--- config.mk ---
export PLATFORM = asap7
export DESIGN_NAME = vector_store_serializer
export DESIGN_NICKNAME = d
export VERILOG_FILES = /design/src/rtl/vec_pkg.sv /design/src/rtl/vector_store_serializer_next_elem.sv /design/src/rtl/vector_store_serializer.sv
export SDC_FILE = /design/constraint.sdc
export NUM_CORES = 2
export LEC_CHECK = 0
export ABC_AREA = 0
export BUFFER_PORTS_ARGS = -buffer_cell BUFx2_ASAP7_75t_R
export CAP_MARGIN = 10
export CORE_UTILIZATION = 30
export CORNER = WC
export CTS_CLUSTER_SIZE = 25
export DETAILED_ROUTE_END_ITERATION = 12
export GPL_ROUTABILITY_DRIVEN = 1
export GPL_TIMING_DRIVEN = 0
export PLACE_DENSITY = 0.56
export SLEW_MARGIN = 10
export SYNTH_ARGS = -nofsm -noshare
export SYNTH_HDL_FRONTEND = slang
export SYNTH_SLANG_ARGS = --single-unit
--- constraint.sdc ---
# times in ps, capacitances in fF
create_clock -name CLK -period 2090 [get_ports CLK]
set_input_delay 627 -clock CLK [delete_from_list [all_inputs] [get_ports CLK]]
set_output_delay 627 -clock CLK [all_outputs]
set_load 1 [all_outputs]
--- src/rtl/vec_pkg.sv ---
// Shared types and constants for the vector-store serializer.
package vec_pkg;

  // Control states of the serializer.
  typedef enum logic [1:0] {
    IDLE  = 2'd0,
    STORE = 2'd1,
    DONE  = 2'd2
  } state_e;

  // Byte stride between consecutive elements in memory.
  localparam int ELEM_BYTES = 4;

  // Default element width and the matching element type.
  localparam int ELEM_W = 32;
  typedef logic [ELEM_W-1:0] elem_t;

endpackage

--- src/rtl/vector_store_serializer_next_elem.sv ---
// Combinational priority encoder: returns the lowest set mask bit at or
// above from_i, plus a found flag. Used only when masked stores are built in.
module vstore_next_elem #(
  parameter int V  = 20,
  parameter int IW = $clog2(V + 1)
) (
  input  logic [V-1:0]  mask_i,
  input  logic [IW-1:0] from_i,
  output logic [IW-1:0] idx_o,
  output logic          found_o
);

  // Scan downward so the lowest qualifying bit is the last one written.
  always_comb begin
    idx_o   = '0;
    found_o = 1'b0;
    for (int i = V - 1; i >= 0; i--) begin
      if (mask_i[i] && (i >= int'(from_i))) begin
        idx_o   = IW'(i);
        found_o = 1'b1;
      end
    end
  end

endmodule

--- src/rtl/vector_store_serializer.sv ---
// Vector-store serializer: captures a full V-element vector and streams it
// to memory one element per accepted valid/ready beat, with incrementing
// byte addresses. Optional masked stores are enabled by defining
// VSTORE_MASK_EN (adds mask_i; cleared elements are skipped at no cycle cost).
module vector_store_serializer #(
  parameter int N          = 32,
  parameter int V          = 20,
  parameter int AW         = 32,
  parameter int ELEM_BYTES = vec_pkg::ELEM_BYTES
) (
  input  logic                CLK,
  input  logic                RST,
  input  logic                start_i,
  input  logic [AW-1:0]       base_addr_i,
  input  logic [V-1:0][N-1:0] vector_i,
`ifdef VSTORE_MASK_EN
  input  logic [V-1:0]        mask_i,
`endif
  output logic                mem_valid_o,
  output logic [AW-1:0]       mem_addr_o,
  output logic [N-1:0]        mem_wdata_o,
  input  logic                mem_ready_i,
  output logic                busy_o,
  output logic                done_o
);

  import vec_pkg::*;

  localparam int IW = $clog2(V + 1);
  localparam logic [IW-1:0] LAST_IDX = IW'(V - 1);

  state_e              state_q, state_d;
  logic [IW-1:0]       idx_q, idx_d;
  logic [AW-1:0]       base_q;
  logic [V-1:0][N-1:0] vec_q;
  logic [IW-1:0]       rd_idx;
  logic                capture;
  logic                accept;

  assign capture = (state_q == IDLE) && start_i;
  assign accept  = (state_q == STORE) && mem_ready_i;

`ifdef VSTORE_MASK_EN
  logic [V-1:0]  mask_q;
  logic [V-1:0]  enc_mask;
  logic [IW-1:0] enc_from;
  logic [IW-1:0] enc_idx;
  logic          enc_found;

  // In IDLE look for the first set bit of the incoming mask; in STORE look
  // strictly above the element currently on the bus.
  assign enc_mask = (state_q == IDLE) ? mask_i : mask_q;
  assign enc_from = (state_q == IDLE) ? '0 : idx_q + IW'(1);

  vstore_next_elem #(.V(V), .IW(IW)) u_next_elem (
    .mask_i  (enc_mask),
    .from_i  (enc_from),
    .idx_o   (enc_idx),
    .found_o (enc_found)
  );
`endif

  // State and element-index register.
  always_ff @(posedge CLK) begin
    if (RST) begin
      state_q <= IDLE;
      idx_q   <= '0;
    end else begin
      state_q <= state_d;
      idx_q   <= idx_d;
    end
  end

  // Vector, base address (and mask) are latched only when a store is accepted in IDLE.
  always_ff @(posedge CLK) begin
    if (RST) begin
      base_q <= '0;
      vec_q  <= '0;
`ifdef VSTORE_MASK_EN
      mask_q <= '0;
`endif
    end else if (capture) begin
      base_q <= base_addr_i;
      vec_q  <= vector_i;
`ifdef VSTORE_MASK_EN
      mask_q <= mask_i;
`endif
    end
  end

  // Next-state and next-index selection.
  always_comb begin
    state_d = state_q;
    idx_d   = idx_q;
    case (state_q)
      IDLE: begin
        if (start_i) begin
`ifdef VSTORE_MASK_EN
          // An empty mask has nothing to write and goes straight to DONE.
          state_d = enc_found ? STORE : DONE;
          idx_d   = enc_idx;
`else
          state_d = STORE;
          idx_d   = '0;
`endif
        end
      end
      STORE: begin
        if (accept) begin
`ifdef VSTORE_MASK_EN
          state_d = enc_found ? STORE : DONE;
          idx_d   = enc_found ? enc_idx : idx_q + IW'(1);
`else
          state_d = (idx_q == LAST_IDX) ? DONE : STORE;
          idx_d   = idx_q + IW'(1);
`endif
        end
      end
      DONE: begin
        state_d = IDLE;
      end
      default: begin
        state_d = IDLE;
        idx_d   = '0;
      end
    endcase
  end

  // Clamp the read index so an end-of-vector index never selects past V-1.
  assign rd_idx = (idx_q < IW'(V)) ? idx_q : '0;

  // Memory-side outputs decoded from the registered state.
  always_comb begin
    mem_valid_o = (state_q == STORE);
    busy_o      = (state_q == STORE) || (state_q == DONE);
    done_o      = (state_q == DONE);
    // Address is base + index*stride; wraps naturally at AW bits.
    mem_addr_o  = base_q + AW'(idx_q) * AW'(ELEM_BYTES);
    mem_wdata_o = (state_q == STORE) ? vec_q[rd_idx] : '0;
  end

endmodule

# Word-level counts from Yosys, hierarchy flattened
# Cells that the tools add are included.
[totals] ff_bits=679 input_bits=676 output_inout_bits=67 wordCells=50
[op_classes] add_sub_neg=2 n_lt_le_gt_ge=2 n_eq_ne=5 mux=11 bitwise=1 n_reduce_logical=6
[op_table] op="$bmux 32 s5" count=1
[op_table] op="$mux 32" count=2
[op_table] op="$add 32x7->32" count=1
[op_table] op="$mux 5" count=3
[op_table] op="$pmux 5 s3" count=1
[op_table] op="$lt 5x6->1 const B" count=1
[op_table] op="$mux 2" count=3
[op_table] op="$add 5x1->5 const B" count=1
[op_table] op="$eq 5x5->1 const B" count=1
[op_table] op="$lt 5x5->1 const B" count=1
[op_table] op="$pmux 2 s2" count=1
[op_table] op="$reduce_and 3->1" count=1
[op_table] op="$eq 2x1->1 const B" count=1
[op_table] op="$eq 2x2->1 const B" count=1
[op_table] op="$logic_and 1x1->1" count=2
[op_table] op="$logic_not 2->1" count=1
[op_table] op="$ne 2x1->1 const B" count=1
[op_table] op="$ne 2x2->1 const B" count=1
[op_table] op="$reduce_and 2->1" count=1
[op_table] op="$logic_or 1x1->1" count=1
[op_table] op="$not 1->1" count=1

# Depth between registers and ports, before layout
[logic_depth] ltp_word=5 depth_mapped=11 ltp_nobuf=8

# Worst setup path before layout
# OpenSTA, ideal clock, no wires.
[synth_path] path_kind="reg-to-output" from="register idx_q[0]" to="output mem_addr_o[30]" arrival_time_ps=621.2 required_ps=1463.0 setup_slack_ps=841.8 path_stages_with_launch=12 path_buffers=3 path_cell_list="DFFHQNx1 BUFx2 BUFx2 BUFx2 NOR2x1 FAx1 MAJx2 MAJx2 MAJx2 OR3x1 OR2x2 XOR2x2"
[synth_via] elab_chain_len=1
[synth_lines] item="start: declaration" line="vector_store_serializer.sv:33" source="logic [IW-1:0] idx_q, idx_d;"
[synth_lines] item="start signal: assignment" line="vector_store_serializer.sv:70" source="idx_q <= idx_d;"
[synth_lines] item="$add 32x7->32" line="vector_store_serializer.sv:138" source="mem_addr_o = base_q + AW'(idx_q) * AW'(ELEM_BYTES);"
[synth_lines] item="end: declaration" line="vector_store_serializer.sv:20" source="output logic [AW-1:0] mem_addr_o,"
# Every way passes these cells.

# Worst setup path after layout
[layout_path] from="register idx_q[2]" to="output mem_wdata_o[15]"
[layout_via] elab_chain_len=5
[layout_lines] item="$lt 5x5->1" line="vector_store_serializer.sv:130" source="assign rd_idx = (idx_q < IW'(V)) ? idx_q : '0;"
[layout_lines] item="$mux 5 *" line="vector_store_serializer.sv:130"
[layout_lines] item="$bmux 32 s5 *" line="vector_store_serializer.sv:139" source="mem_wdata_o = (state_q == STORE) ? vec_q[rd_idx] : '0;"
[layout_lines] item="$mux 32 (not written as such) *" line="vector_store_serializer.sv:139"
[layout_lines] item="$mux 32 *" line="vector_store_serializer.sv:139"
[layout_lines] item="end: declaration" line="vector_store_serializer.sv:21" source="output logic [N-1:0] mem_wdata_o,"
# Mark *: on every way between the ends. The rest lies on a longest branch, timed or not. The select of a mux whose other input is x is not followed.

==> impl_metrics.prom <==
# TYPE chip_impl_metric gauge
chip_impl_info{name="run_status",value="finished clean"} 1
chip_impl_metric{name="finalClockSkew",unit="ps"} 20.97
chip_impl_metric{name="detailed_place.area",unit="um2"} 585.0
chip_impl_metric{name="clock_tree.htree_level_count",unit=""} 2
chip_impl_metric{name="max-cap-violations",unit=""} 0
chip_impl_metric{name="grt_first_pass_wirelength",unit="um"} 27750
chip_impl_metric{name="dr_wl_m3",unit="um"} 9739
chip_impl_metric{name="syn_area",unit="um2"} 519.8
chip_impl_metric{name="final-setup-viol-count",unit=""} 0
chip_impl_metric{name="vias_per_cell",unit=""} 8.347
chip_impl_metric{name="yosys_warnings",unit=""} 1
chip_impl_metric{name="maximum_count_of_clock_buffers_along_a_single_path",unit=""} 3
chip_impl_metric{name="detail-route-antenna-nets",unit=""} 0
chip_impl_metric{name="critPathRequiredTime",unit="ps"} 1463
chip_impl_metric{name="worst-endpoint-arrival",unit="ps"} 975
chip_impl_metric{name="slew-limit-headroom",unit="%"} 51.08
chip_impl_metric{name="routed_wire_length_per_instance",unit="um"} 4.116
chip_impl_metric{name="detailedRoute.firstPassIterationCount",unit=""} 8
chip_impl_metric{name="port_buffers",unit=""} 741
chip_impl_metric{name="power",unit="W"} 0.0007905
chip_impl_metric{name="clkSinkCount",unit=""} 679
chip_impl_metric{name="ir_drop",unit="V"} 0.0006211
chip_impl_info{name="critical_path.cell_chain",value="BUFx2, INVx1, NAND2x1, BUFx2, BUFx2, AOI211x1, AOI211x1, OR3x1, AOI211x1, BUFx2"} 1
chip_impl_metric{name="gp_routability_congestion",unit=""} 0.6247
chip_impl_info{name="rr_startpoint",value="state_q[0]"} 1
chip_impl_metric{name="worstSkewPairLatency",unit="ps"} 154
chip_impl_metric{name="ioPinCount",unit=""} 743
chip_impl_metric{name="design.die.area",unit="um2"} 1903
chip_impl_metric{name="post_cts.repair.setup_buffers",unit=""} 0
chip_impl_metric{name="final_antenna_diode_count",unit=""} 0
chip_impl_metric{name="nets",unit=""} 5450
chip_impl_metric{name="critical_path.n_buffers_inverters",unit=""} 5
chip_impl_metric{name="summed_negative_setup_slack_over_all_endpoints",unit="ps"} 0
chip_impl_info{name="crit_path_top_delay_cell",value="BUFx2_ASAP7_75t_R"} 1
chip_impl_metric{name="clk_pin_slew",unit="ps"} 26
chip_impl_metric{name="finalHoldWorstSlack",unit="ps"} 131.9
chip_impl_metric{name="layout.core_utilization",unit="%"} 35.14
chip_impl_metric{name="synth_fp_nets",unit=""} 4664
chip_impl_metric{name="cellLeakagePower",unit="nW"} 7341
chip_impl_metric{name="fp.dieH",unit="um"} 43.63
chip_impl_info{name="worst_setup_path_type",value="reg -> out"} 1
chip_impl_metric{name="rows",unit=""} 153
chip_impl_metric{name="m4_wirelength",unit="um"} 2368
chip_impl_metric{name="synth_area_per_cell",unit="um2"} 0.1304
chip_impl_metric{name="numCtsBuffers",unit=""} 43
chip_impl_metric{name="design.core.area",unit="um2"} 1718
chip_impl_metric{name="drt-total-wl",unit="um"} 21360
chip_impl_metric{name="initial_utilization",unit="%"} 30.26
chip_impl_metric{name="fmax",unit="GHz"} 0.6241
chip_impl_metric{name="grt_overflow_total",unit=""} 0
chip_impl_info{name="critPathTopFamily",value="buffers and inverters"} 1
chip_impl_metric{name="grt_start_max_net_pins",unit=""} 22
chip_impl_metric{name="worstMarginPinSlew",unit="ps"} 156.5
chip_impl_info{name="cp-start-kind",value="flip-flop"} 1
chip_impl_metric{name="drv_slew",unit=""} 0
chip_impl_metric{name="postSynthCellCount",unit=""} 3987
chip_impl_metric{name="syn_to_final_growth",unit="%"} 16.10
chip_impl_metric{name="overall_routing_resource_usage",unit="%"} 12.79
chip_impl_metric{name="power-per-cell-area",unit="nW/um2"} 1310
chip_impl_info{name="grt_setup_unrepaired",value="false"} 1
chip_impl_metric{name="number_of_remaining_drc_errors",unit=""} 0
chip_impl_info{name="regToRegEndpoint",value="vec_q[111]"} 1
chip_impl_metric{name="via_count",unit=""} 43300
chip_impl_info{name="cts_tree",value="done"} 1
chip_impl_info{name="worst_hold_path.endpoint",value="state_q[1]"} 1
chip_impl_metric{name="ctsHoldBuffers",unit=""} 0
chip_impl_metric{name="postCtsResizedCells",unit=""} 0
chip_impl_metric{name="m2_wl",unit="um"} 8221
chip_impl_metric{name="timing.final.crit_period",unit="ps"} 1602
chip_impl_metric{name="worst-r2r-setup-slack",unit="ps"} 1458
chip_impl_metric{name="ff2ff_path_depth",unit=""} 9
chip_impl_metric{name="crit_path_max_fanout",unit=""} 10
chip_impl_metric{name="final_hold_viol_count",unit=""} 0
chip_impl_info{name="min_from",value="state_q[0]"} 1
chip_impl_metric{name="synth_sequential_area_ratio",unit="%"} 38.09
chip_impl_info{name="setup.worst_path.end_class",value="output pin"} 1
chip_impl_info{name="cts_root_buf",value="BUFx8_ASAP7_75t_R"} 1
chip_impl_metric{name="stdcell_area",unit="um2"} 603.5
chip_impl_info{name="critical_path.most_common_cell",value="BUFx2_ASAP7_75t_R"} 1
chip_impl_metric{name="synth.lib_cells_used.distinct",unit=""} 28
chip_impl_metric{name="die_w",unit="um"} 43.63
chip_impl_metric{name="post_route_cells_drive_above_1_share",unit="%"} 57.46
chip_impl_info{name="min_path_type",value="reg -> reg"} 1
chip_impl_metric{name="detailedRoute.firstIterationViolations",unit=""} 1123
chip_impl_metric{name="dp_hpwl",unit="um"} 17290
chip_impl_metric{name="timing.final.crit_share",unit="%"} 76.67
chip_impl_metric{name="grt_pass1_vias",unit=""} 36630
chip_impl_metric{name="fillCellCount",unit=""} 8311
chip_impl_metric{name="cpPeakStageDelay",unit="ps"} 101
chip_impl_metric{name="synth_seq_cells",unit=""} 679
chip_impl_metric{name="cell_depth_of_the_worst_hold_path",unit=""} 2
==> where the power goes <==
| group | leakage, nW | internal, W | switching [W] |
|---|---|---|---|
| registers | 1900 | 0.000338 | 0.0000219 |
| logic | 5060 | 0.0000956 | 0.0000778 |
| clock network | 372 | 0.000131 | 0.000119 |
==> worst register-to-register path: stages (launching register included) <==
cell                  delay, ps
DFFHQNx1_ASAP7_75t_R         93
INVx1_ASAP7_75t_R            44
OR3x1_ASAP7_75t_R            34
BUFx2_ASAP7_75t_R            49
BUFx2_ASAP7_75t_R            85
BUFx2_ASAP7_75t_R           105
BUFx2_ASAP7_75t_R            90
NAND2x1_ASAP7_75t_R          24
OA211x2_ASAP7_75t_R          57
BUFx2_ASAP7_75t_R            30
==> through the flow <==
step           cells  setup slack, ps
2_1_floorplan   3987            841.8
3_3_place_gp    5111            656.1
3_5_place_dp    5111            652.5
4_1_cts         5188            482.5
5_1_grt         5188            450.0
6_report        5188            487.6
==> cells by family (layout without fill, tap and decap cells) <==
| kind of cell | after synthesis | after routing | synth area share, % |
|---|---|---|---|
| AOI/OAI and AO/OA | 1236 | 1236 | 29.57 |
| buffers and inverters | 1063 | 1881 | 14.82 |
| and+or+nand+nor | 974 | 974 | 16.45 |
| DFF | 679 | 679 | 38.09 |
| xor gates and xnor gates | 30 | 30 | 0.9256 |
| adders and majority gates | 5 | 5 | 0.1402 |
==> how the worst max path moves through the flow <==
| stage | slack (ps) | startpoint | cells past startpoint | end |
|---|---|---|---|---|
| 2_1_floorplan | 842 | idx_q[0] | 11 | mem_addr_o[30] |
| 3_3_place_gp | 656 | idx_q[0] | 12 | mem_addr_o[30] |
| 3_5_place_dp | 652 | idx_q[0] | 12 | mem_addr_o[30] |
| 4_1_cts | 482 | idx_q[0] | 12 | mem_addr_o[30] |
| 5_1_grt | 450 | idx_q[0] | 12 | mem_addr_o[30] |
| 6_report | 488 | idx_q[2] | 10 | mem_wdata_o[15] |
==> metal layers <==
layer	vias to the layer above	share of wire (%)	global-route usage (%)
M1	15150	-	-
M2	24360	38	29.42
M3	3197	46	24.91
M4	584	11	4.623
M5	10	4.8	3.663
M6	8	0	0
M7	-	0	0
==> synthesized netlist by cell type (all sizes together) <==
master,number,area (um2)
BUF,1047,76.34
OA211,772,90.05
NAND2,681,59.57
DFFHQN,679,198.0
AND3,167,14.61
AOI211,154,26.94
AO221,93,13.56
AO21,76,6.648
OR3,52,4.549
AND2,41,3.587
OA21,38,3.878
OAI21,34,3.966
AO22,32,4.199
AOI21,32,3.732
XOR2,20,3.208
INV,16,0.6998
NOR2,11,0.9623
XNOR2,10,1.604
OR4,8,0.8165
OR2,7,0.6124
OR5,6,0.6998
MAJ,4,0.5249
OA22,3,0.4374
AND5,1,0.1166
AO32,1,0.1166
FA,1,0.2041
OA222,1,0.1750
==> area by class of cell <==
type	count	area (um2)	area share, %
Multi-Input combinational cell	2245	244.8	40.56
Sequential cell	679	198.0	32.81
Buffer	1047	76.34	12.65
Timing Repair Buffer	741	54.02	8.951
Clock buffer	65	16.40	2.718
Tap cell	383	11.17	1.851
Clock inverter	12	2.114	0.3503
Inverter	16	0.6998	0.1160
==> cells in the final DEF, fill, tap and decap left out, types with 34 or more instances in the layout <==
cell type	Yosys	routed
AO221x1_ASAP7_75t_R	93	93
AND2x2_ASAP7_75t_R	41	41
BUFx2_ASAP7_75t_R	1046	1794
BUFx16f_ASAP7_75t_R	0	38
DFFHQNx1_ASAP7_75t_R	679	679
AO21x1_ASAP7_75t_R	76	76
AND3x1_ASAP7_75t_R	167	167
OAI21x1_ASAP7_75t_R	34	34
AOI211x1_ASAP7_75t_R	154	154
OA211x2_ASAP7_75t_R	772	772
NAND2x1_ASAP7_75t_R	681	681
OR3x1_ASAP7_75t_R	52	52
OA21x2_ASAP7_75t_R	38	38
==> state kept, by name (all words and copies together), names as in the netlist <==
name     flops
base_q      32
idx_q        5
state_q      2
vec_q      640
No activity file was read; power rests on OpenSTA's default activity.
